<file path="src/rtl/wishbone_ctrl_pkg.sv">
// Shared types for the single-transfer Wishbone Classic controller.
package wishbone_ctrl_pkg;

    localparam int ADR_W_DEF = 8;
    localparam int DAT_W_DEF = 8;

    typedef enum logic {
        IDLE = 1'b0,
        BUSY = 1'b1
    } state_t;

    typedef struct packed {
        logic                 we;
        logic [ADR_W_DEF-1:0] adr;
        logic [DAT_W_DEF-1:0] wdata;
    } cmd_t;

endpackage

</file>
<file path="src/rtl/wishbone_timeout_counter.sv">
// ACK wait counter: cleared while idle, counts un-acknowledged BUSY cycles,
// flags expiry combinationally on the edge the count would reach LIMIT.
module wishbone_timeout_counter #(
    parameter int unsigned LIMIT = 16
) (
    input  logic clk_i,
    input  logic rst_ni,
    input  logic clr_i,
    input  logic en_i,
    output logic expire_o
);

    logic [15:0] count;

    always_ff @(posedge clk_i or negedge rst_ni) begin
        if (!rst_ni) begin
            count <= '0;
        end else if (clr_i) begin
            count <= '0;
        end else if (en_i) begin
            count <= count + 16'd1;
        end
    end

    assign expire_o = en_i && (count == 16'(LIMIT - 1));

endmodule

</file>
<file path="src/rtl/wishbone_ctrl_classic.sv">
// Single-transfer Wishbone B4 Classic controller (one cycle per command).
// Optional ACK timeout compiled in with `define WB_CTRL_TIMEOUT_EN.
module wishbone_ctrl_classic
    import wishbone_ctrl_pkg::*;
#(
    parameter int ADR_WIDTH      = ADR_W_DEF,
    parameter int DAT_WIDTH      = DAT_W_DEF,
    parameter int TIMEOUT_CYCLES = 16
) (
    input  logic                 clk_i,
    input  logic                 rst_ni,
    input  logic                 cmd_valid_i,
    output logic                 cmd_ready_o,
    input  logic                 cmd_we_i,
    input  logic [ADR_WIDTH-1:0] cmd_adr_i,
    input  logic [DAT_WIDTH-1:0] cmd_wdata_i,
    output logic                 rsp_valid_o,
    output logic [DAT_WIDTH-1:0] rsp_rdata_o,
    output logic                 rsp_err_o,
    output logic                 wb_cyc_o,
    output logic                 wb_stb_o,
    output logic                 wb_we_o,
    output logic [ADR_WIDTH-1:0] wb_adr_o,
    output logic [DAT_WIDTH-1:0] wb_dat_o,
    input  logic [DAT_WIDTH-1:0] wb_dat_i,
    input  logic                 wb_ack_i
);

    if (TIMEOUT_CYCLES < 2 || TIMEOUT_CYCLES > 65535) begin : g_bad_timeout
        $error("TIMEOUT_CYCLES must be within 2..65535");
    end

    state_t state;
    logic   timeout;

    assign cmd_ready_o = (state == IDLE);
    assign wb_stb_o    = wb_cyc_o;

`ifdef WB_CTRL_TIMEOUT_EN
    logic to_expire;

    wishbone_timeout_counter #(
        .LIMIT(TIMEOUT_CYCLES)
    ) u_timeout (
        .clk_i   (clk_i),
        .rst_ni  (rst_ni),
        .clr_i   (state == IDLE),
        .en_i    ((state == BUSY) && !wb_ack_i),
        .expire_o(to_expire)
    );

    assign timeout = to_expire;
`else
    assign timeout = 1'b0;
`endif

    always_ff @(posedge clk_i or negedge rst_ni) begin
        if (!rst_ni) begin
            state       <= IDLE;
            rsp_valid_o <= 1'b0;
            rsp_rdata_o <= '0;
            rsp_err_o   <= 1'b0;
            wb_cyc_o    <= 1'b0;
            wb_we_o     <= 1'b0;
            wb_adr_o    <= '0;
            wb_dat_o    <= '0;
        end else begin
            rsp_valid_o <= 1'b0;
            rsp_err_o   <= 1'b0;
            case (state)
                IDLE: begin
                    if (cmd_valid_i) begin
                        wb_we_o  <= cmd_we_i;
                        wb_adr_o <= cmd_adr_i;
                        wb_dat_o <= cmd_wdata_i;
                        wb_cyc_o <= 1'b1;
                        state    <= BUSY;
                    end
                end
                BUSY: begin
                    // ACK beats a timeout that lands on the same edge
                    if (wb_ack_i) begin
                        wb_cyc_o    <= 1'b0;
                        rsp_valid_o <= 1'b1;
                        if (!wb_we_o) begin
                            rsp_rdata_o <= wb_dat_i;
                        end
                        state <= IDLE;
                    end else if (timeout) begin
                        wb_cyc_o    <= 1'b0;
                        rsp_valid_o <= 1'b1;
                        rsp_err_o   <= 1'b1;
                        state       <= IDLE;
                    end
                end
                default: state <= IDLE;
            endcase
        end
    end

endmodule
</file>
<file path="config.mk">
export PLATFORM = ihp-sg13g2
export DESIGN_NAME = wishbone_ctrl_classic
export DESIGN_NICKNAME = d
export VERILOG_FILES = /design/src/rtl/wishbone_ctrl_pkg.sv /design/src/rtl/wishbone_timeout_counter.sv /design/src/rtl/wishbone_ctrl_classic.sv
export SDC_FILE = /design/constraint.sdc
export NUM_CORES = 1
export LEC_CHECK = 0
export BUFFER_PORTS_ARGS = -buffer_cell sg13g2_buf_2
export CAP_MARGIN = 20
export CORE_UTILIZATION = 42
export DETAILED_ROUTE_END_ITERATION = 7
export HOLD_SLACK_MARGIN = 0.1
export PLACE_DENSITY = 0.76
export RECOVER_POWER = 25
export SLEW_MARGIN = 40
export SYNTH_ARGS = -nofsm -noshare
export SYNTH_HDL_FRONTEND = slang
export SYNTH_SLANG_ARGS = --single-unit
</file>
<file path="constraint.sdc">
create_clock -name clk_i -period 0.8 [get_ports clk_i]
set_input_delay 0.08 -clock clk_i [delete_from_list [all_inputs] [get_ports clk_i]]
set_output_delay 0.08 -clock clk_i [all_outputs]
set_load 0.02 [all_outputs]
</file>
# After elaboration in Yosys (flattened, before gate mapping)
# Index checks and enable logic that the tools add are counted.
[classes] n_mux=8 bitwise=2 n_eq_ne=2 n_reduce_logical=3
[ops] operator="1-bit two-way mux" n=6
[ops] operator="2-bit inequality test (second input constant)" n=2
[ops] operator="1-bit one-hot mux with 2 select lines" n=2
[ops] operator="2-bit AND reduction" n=2
[ops] operator="3-bit AND reduction" n=1
[ops] operator="1-bit inverter" n=2
[totals] input_bits=29 reg_bits=28 elab_cells=22 output_inout_bits=30

# Depth between registers and ports, before layout
# Gate-level depths: netlist of the first run.
[logic_depth] depth_word=3 mapped_depth=4 depth_no_buf=2

# Least setup slack after synthesis of the first run
# No wires, ideal clock.
[synth_path] path_type="register to register" startpoint="reg wb_we_o" endpoint="reg rsp_rdata_o[0]" t_required_ns=0.678 period_less_slack_ns=0.713 path_buffers=1 setup_slack_ns=0.087 stages_incl_launch_ff=4 setup_time_ns=0.122 arrival_time_ns=0.591 cell_sequence="dfrbpq_1 nand3b_1 buf_4 mux2_1"
[synth_between] elab_chain_cells=2
[synth_rtl] item="from (decl)" line_no="wishbone_ctrl_classic.sv:22" source="output logic wb_we_o,"
[synth_rtl] item="from (signal assigned)" line_no="wishbone_ctrl_classic.sv:73" source="wb_we_o <= cmd_we_i;"
[synth_rtl] item="1-bit inverter (no source line)"
[synth_rtl] item="3-bit AND reduction (no source line)"
[synth_rtl] item="to (signal assigned)" line_no="wishbone_ctrl_classic.sv:86" source="rsp_rdata_o <= wb_dat_i;"
[synth_rtl] item="to (decl)" line_no="wishbone_ctrl_classic.sv:18" source="output logic [DAT_WIDTH-1:0] rsp_rdata_o,"
# Every way passes these cells.
# A chain may end at the register's enable or synchronous reset.

# Worst setup path after layout of the first run
[layout_path] startpoint="reg state" endpoint="reg wb_adr_o[5]"
[layout_between] elab_chain_cells=2
[layout_rtl] item="from (decl)" line_no="wishbone_ctrl_classic.sv:33" source="state_t state;"
[layout_rtl] item="from (signal assigned)" line_no="wishbone_ctrl_classic.sv:59" source="state <= IDLE;"
[layout_rtl] item="from (signal assigned)" line_no="wishbone_ctrl_classic.sv:77" source="state <= BUSY;"
[layout_rtl] item="from (signal assigned)" line_no="wishbone_ctrl_classic.sv:88" source="state <= IDLE;"
[layout_rtl] item="1-bit inverter (no source line)"
[layout_rtl] item="2-bit AND reduction (no source line)"
[layout_rtl] item="to (signal assigned)" line_no="wishbone_ctrl_classic.sv:74" source="wb_adr_o <= cmd_adr_i;"
[layout_rtl] item="to (decl)" line_no="wishbone_ctrl_classic.sv:23" source="output logic [ADR_WIDTH-1:0] wb_adr_o,"
# Every way passes these cells.

==> impl_metrics.json, run 1 <==
{
  "status": "finished, violations left",
  "violations": "setup timing",
  "placementRows": 18,
  "clock_latency_ns": 0.20,
  "switching_power_uw": 875,
  "cts_tree": "built",
  "clockBufferDepth": 2,
  "ys_seq_area_share_pct": 67.6,
  "hold_violations": 0,
  "crit_fanout": 7,
  "grt_pass1_vias": 912,
  "p_per_area_mw_per_mm2": 1290,
  "slowest_stage": "dfrbpq_2",
  "swShare_pct": 22.3,
  "area_growth_pct": 50.6,
  "synth.area.top_cells": "dfrbpq_1 68%, mux2_1 15%, mux2_2 7.9%",
  "reg2reg_depth": 4,
  "grt_pass1_wl_mm": 6.95,
  "synth-compound-area-share_pct": 0.447,
  "drt_drc_violations_left": 0,
  "worstPathArrival_ns": 0.90,
  "crit_path_cell_trace": "buf_2 -> nor2b_2 -> buf_8 -> mux2_2",
  "layout_common_cells": "62 x buf_2, 27 x dfrbpq_1, 26 x dlygate4sd3_1",
  "overflow": 0,
  "syn_inst": 68,
  "clockRootBuffer": "buf_2",
  "period_share_pct": 101,
  "drt_iter0_markers": 27,
  "fin_skew_ns": 0.00576,
  "r2r_end": "wb_adr_o[5]",
  "drv_fanout": 0,
  "drtAntennaViolNets": 0,
  "synth_xor_area_share_pct": 0,
  "synth.mux.area_fraction_pct": 23.1,
  "syn-num-nets": 97,
  "metal4_usage_pct": 0,
  "peakVddDrop_mv": 5.68,
  "grt_util_metal3_pct": 8.22,
  "final_common_cell": "buf_2",
  "vias_per_cell": 5.15,
  "syn_area_per_cell_um2": 29.8,
  "p_seq_share_pct": 63.4,
  "dpl_cell_area_mm2": 0.00255,
  "start_util_pct": 43.1,
  "slew_headroom_pct": 91.3,
  "tap_cells": 0,
  "drive_gt1_share_pct": 46.3,
  "period_needed_ns": 0.805,
  "finalNonFillerCells": 162,
  "htreeDepth": 2,
  "critPathKind": "reg -> reg",
  "synth_comb_area_leader": "multiplexers",
  "synth-simple-area-share_pct": 3.40,
  "worstPathRequired_ns": 0.89,
  "drv_slew": 0,
  "finalSetupViolCount": 3,
  "portBuffers": 57,
  "nets": 193,
  "cts_buffers": 5,
  "clkTransAtPathRegs_ns": 0.08,
  "synth.distinct_cells": 15,
  "min_path_type": "in -> async",
  "intPower_uw": 3060,
  "fmax_mhz": 1240,
  "ys_warn_count": 1,
  "antennaDiodeCount": 0,
  "cts_num_sinks": 28,
  "vias": 834,
  "leakage_uw": 0.132,
  "fin_ws_ns": -0.00489,
  "cap_violations": 0,
  "synth_top_area_cell": "dfrbpq_1",
  "p_clk_share_pct": 9.7,
  "dp_hpwl_mm": 3.31,
  "post-place-cells": 129,
  "routedWlPerCell_um": 28.4,
  "synth_top_cell_area_share_pct": 67.6,
  "metal2_usage_pct": 17.6,
  "rsz0062_at_grt": "true",
  "grt_max_degree": 9,
  "fp.dieArea_mm2": 0.0109,
  "first_pass_iters": 4,
  "final_area_mm2": 0.00306,
  "worst_pin_slew_ns": 0.218,
  "wl_mm": 4.60,
  "reg2reg_slack_ns": -0.005,
  "power.total_uw": 3930,
  "ys_ff_latch": 28,
  "slowest_delay_ns": 0.21,
  "antenna_found_initial": 0,
  "die_y_um": 104,
  "endpoint_kind": "register",
  "grt_busiest_layer": "Metal2",
  "io_pins": 59,
  "synth_area_mm2": 0.00203,
  "gr-usage-all-layers_pct": 6.14,
  "die_x_um": 104,
  "p_comb_share_pct": 26.8,
  "gp_congestion": 0.511,
  "timing.rr.start": "state",
  "core_mm2": 0.00470,
  "start_kind": "register"
}
-- registers in the layout, summed over array words and instances (netlist names) --
name,cells
rsp_valid_o,1
wb_adr_o,8
rsp_rdata_o,8
state,1
wb_dat_o,8
wb_we_o,1
wb_cyc_o,1
-- cells in the mapped netlist --
master and instances:
nor2_1 1, and2_1 1, mux2_2 8, buf_8 1
dfrbpq_1 28, buf_4 1, buf_1 2, nand2b_1 3
inv_1 1, tielo 1, buf_16 1, o21ai_1 1
mux2_1 17, nor2b_2 1, nand3b_1 1
-- cell type report --
cell class	instances	area [um2]
Timing Repair Buffer	94	1080
Sequential cell	28	1370
Multi-Input combinational cell	33	546
Fill cell	217	1650
Clock buffer	5	45.4
Tie cell	1	7.26
Inverter	1	5.44
-- routing by layer --
| metal | vias to the layer above | wire length (um) |
|---|---|---|
| Metal5 | - | 0 |
| Metal3 | 13 | 1790 |
| Metal4 | 0 | 54 |
| Metal1 | 444 | - |
| Metal2 | 377 | 2760 |
-- cell families (layout without fill, tap and decap cells) --
| logic type | after synthesis | in the layout |
|---|---|---|
| flip-flops | 28 | 28 |
| multiplexers | 25 | 25 |
| AND/OR/NAND/NOR | 7 | 7 |
| buffers and inverters | 6 | 100 |
| other | 1 | 1 |
| AO/OA/AOI/OAI | 1 | 1 |
-- per-stage QoR --
| stage | hold slack [ns] | setup TNS (ns) | utilization, % | setup slack [ns] |
|---|---|---|---|---|
| final | 0.201 | -0.00721 | 65.0 | -0.00489 |
| after CTS | 0.122 | 0 | 65.2 | 0.00818 |
| after global routing | 0.185 | -0.855 | 65.0 | -0.0664 |
| after detailed placement | 0.251 | -0.788 | 54.1 | -0.102 |
| after global placement | 0.251 | -0.456 | 54.1 | -0.0581 |
| after floorplan | 0.167 | 0 | - | 0.0871 |
-- timing repair --
item | 4_1_cts | 5_1_grt
endpoints found under the hold margin | 28 | 0
cloned | 0 | 0
setup buffers | 2 | 0
gates resized for setup | 2 | 4
endpoints found under the setup margin | 15 | 25
hold buffers | 27 | 0
-- how the worst max path moves through the flow --
stage                       start             end  slack [ns]
after floorplan           wb_we_o  rsp_rdata_o[0]        0.09
after global placement      state  rsp_rdata_o[7]       -0.06
after detailed placement    state  rsp_rdata_o[6]       -0.10
after CTS                   state     wb_dat_o[7]       0.008
after global routing        state     wb_adr_o[5]       -0.07
final                       state     wb_adr_o[5]      -0.005
-- worst max-delay path, delay by kind of cell (launching register included) --
family        cells  cell delay, ns
flops             1            0.21
mux               1            0.18
simple gates      1            0.11
buf+inv           2            0.20
-- power by group through the flow --
stage                     Combinational [uW]  Clock, uW  Sequential, uW
after CTS                               1060        394            2490
final                                   1060        383            2500
after global placement                   942          0            2510
after floorplan                          328          0            2720
after global routing                    1130        439            2530
after detailed placement                 966          0            2520
No activity file was read; power rests on OpenSTA's default activity.
==> run 2: changes to the inputs <==
--- a/config.mk
+++ b/config.mk
@@ -7,10 +7,12 @@
 export LEC_CHECK = 0
 export BUFFER_PORTS_ARGS = -buffer_cell sg13g2_buf_2
 export CAP_MARGIN = 20
-export CORE_UTILIZATION = 42
+export CELL_PAD_IN_SITES_DETAIL_PLACEMENT = 1
+export CELL_PAD_IN_SITES_GLOBAL_PLACEMENT = 1
+export CORE_UTILIZATION = 34
 export DETAILED_ROUTE_END_ITERATION = 7
 export HOLD_SLACK_MARGIN = 0.1
-export PLACE_DENSITY = 0.76
+export PLACE_DENSITY = 0.75
 export RECOVER_POWER = 25
 export SLEW_MARGIN = 40
 export SYNTH_ARGS = -nofsm -noshare
==> run 2 against run 1 <==
Against the previous run: highest routed layer unchanged; clock-buffer cell count unchanged; critical path depth decreased by 1; the flow now finishes without violations; largest power group unchanged; hold slack got worse by 0.063 ns; combinational power decreased by 6%.
==> impl_metrics.json, run 2 (same netlist as run 1, synthesis figures left out) <==
{
  "worst_pin_slew_ns": 0.223,
  "gr-usage-all-layers_pct": 5.69,
  "place_ws_ns": -0.109,
  "final_common_cell": "buf_2",
  "cts_num_sinks": 28,
  "fmax_mhz": 1330,
  "first_pass_iters": 3,
  "metal4_usage_pct": 0,
  "grt_max_degree": 9,
  "slowest_stage": "dfrbpq_2",
  "vias_per_cell": 4.89,
  "critPathKind": "reg -> reg",
  "min_path_type": "in -> reg",
  "wl_mm": 4.85,
  "tap_cells": 0,
  "multi_input_area_um2": 546,
  "nets": 195,
  "fp.dieArea_mm2": 0.0126,
  "cp-startpoint": "state",
  "clkTransAtPathRegs_ns": 0.05,
  "layout_common_cells": "40 x buf_2, 27 x dlygate4sd3_1, 27 x dfrbpq_1",
  "finalNonFillerCells": 164,
  "clock_latency_ns": 0.19,
  "placementRows": 20,
  "start_kind": "register",
  "grt_util_metal3_pct": 7.19,
  "vias": 802,
  "area_growth_pct": 50.8,
  "post-place-cells": 130,
  "hold_violations": 0,
  "worstPathBufferInverterCount": 1,
  "antenna_found_initial": 0,
  "crit_end": "wb_dat_o[1]",
  "cts_tree": "built",
  "drv_slew": 0,
  "gp_congestion": 0.569,
  "r2r_end": "wb_dat_o[1]",
  "grt_pass1_vias": 922,
  "metal2_usage_pct": 16.8,
  "period_share_pct": 93.7,
  "reg.largest.list": "rsp_rdata_o x8, wb_adr_o x8, wb_dat_o x8",
  "core_mm2": 0.00581,
  "routedWlPerCell_um": 29.6,
  "die_x_um": 112,
  "status": "complete, no violations",
  "slew_headroom_pct": 91.1,
  "start_util_pct": 34.9,
  "grt_pass1_wl_mm": 7.23,
  "peakVddDrop_mv": 8.19,
  "critPathTopFamily": "flip-flops",
  "clockRootBuffer": "buf_4",
  "period_needed_ns": 0.750,
  "timing.rr.start": "state",
  "drt_iter0_markers": 34,
  "die_y_um": 112,
  "rsz0062_at_grt": "false",
  "htreeDepth": 2,
  "seqCellArea_mm2": 0.00137,
  "fillers": 356,
  "cap_violations": 0,
  "portBuffers": 57,
  "clockBufferDepth": 2,
  "leakage_uw": 0.184,
  "dp_hpwl_mm": 3.39,
  "overflow": 0,
  "crit_path_cell_trace": "nor2b_2 -> buf_8 -> mux2_2",
  "endpoint_kind": "register",
  "worstPathArrival_ns": 0.83,
  "fin_tns_setup_ns": 0,
  "cts_buffers": 5,
  "antennaDiodeCount": 0,
  "fin_skew_ns": 0.00372,
  "grt_busiest_layer": "Metal2",
  "fin_ws_ns": 0.0503,
  "io_pins": 59,
  "slowest_delay_ns": 0.19,
  "reg2reg_depth": 3,
  "drive_gt1_share_pct": 35.4,
  "worstPathRequired_ns": 0.88,
  "drt_drc_violations_left": 0,
  "crit_cells": 3,
  "drv_fanout": 0,
  "drtAntennaViolNets": 0,
  "p_per_area_mw_per_mm2": 1310,
  "hold-worst-slack_ns": 0.138,
  "reg2reg_slack_ns": 0.05,
  "finalSetupViolCount": 0,
  "crit_fanout": 8
}
==> run 2: changes by cell type in the layout (fill, tap and decap cells not counted) <==
| cell | before | now |
|---|---|---|
| buf_4 | 0 | 6 |
| dlygate4sd2_1 | 1 | 0 |
| buf_1 | 7 | 26 |
| buf_8 | 3 | 2 |
| buf_2 | 62 | 40 |
| dlygate4sd3_1 | 26 | 27 |
==> run 2: how the worst min path moves through the flow <==
stage	start	end	slack [ns]	cells after the start
after CTS	wb_ack_i	rsp_valid_o	0.13	3
final	wb_ack_i	rsp_valid_o	0.14	3
after global placement	cmd_wdata_i[4]	wb_dat_o[4]	0.27	2
after floorplan	wb_ack_i	rsp_valid_o	0.17	1
after global routing	wb_ack_i	rsp_valid_o	0.14	3
after detailed placement	cmd_wdata_i[4]	wb_dat_o[4]	0.27	2
==> run 2: layout make-up <==
class	count	share of cell area, %
repair buffers	96	34.5
inverters	1	0.178
clock buffers	5	2.37
flip-flops and latches	28	44.9
multi-input cells	33	17.9
tie cells	1	0.237
==> run 2: through the flow <==
stage               util [%]  total power (uW)  cell area, um2
floorplan                  -              3050            2030
global placement        43.6              3450            2530
detailed placement      43.6              3470            2530
CTS                     53.2              4060            3090
global route            52.7              4180            3060
finish                  52.7              4000            3060
==> run 2: repair_timing <==
action	CTS	global route
endpoints found under the setup margin	24	3
setup buffers	3	0
hold endpoints to repair	27	0
hold buffers	27	0
gates resized for setup	3	1
==> run 2: routing by layer <==
layer   vias to the layer above  wire (um)
Metal1                      445          -
Metal2                      353       3100
Metal3                        4       1740
Metal4                        0         20
Metal5                        -          0
==> run 2: tightest hold or removal path, stage by stage <==
cell and delay [ns]:
buf_2 0.06, buf_1 0.08, and2_1 0.07
==> run 2: report_power, final <==
part	total [uW]	switching [uW]	internal, uW
clock	498	267	231
sequential	2500	125	2370
combinational	1000	484	520
total	4000	876	3120
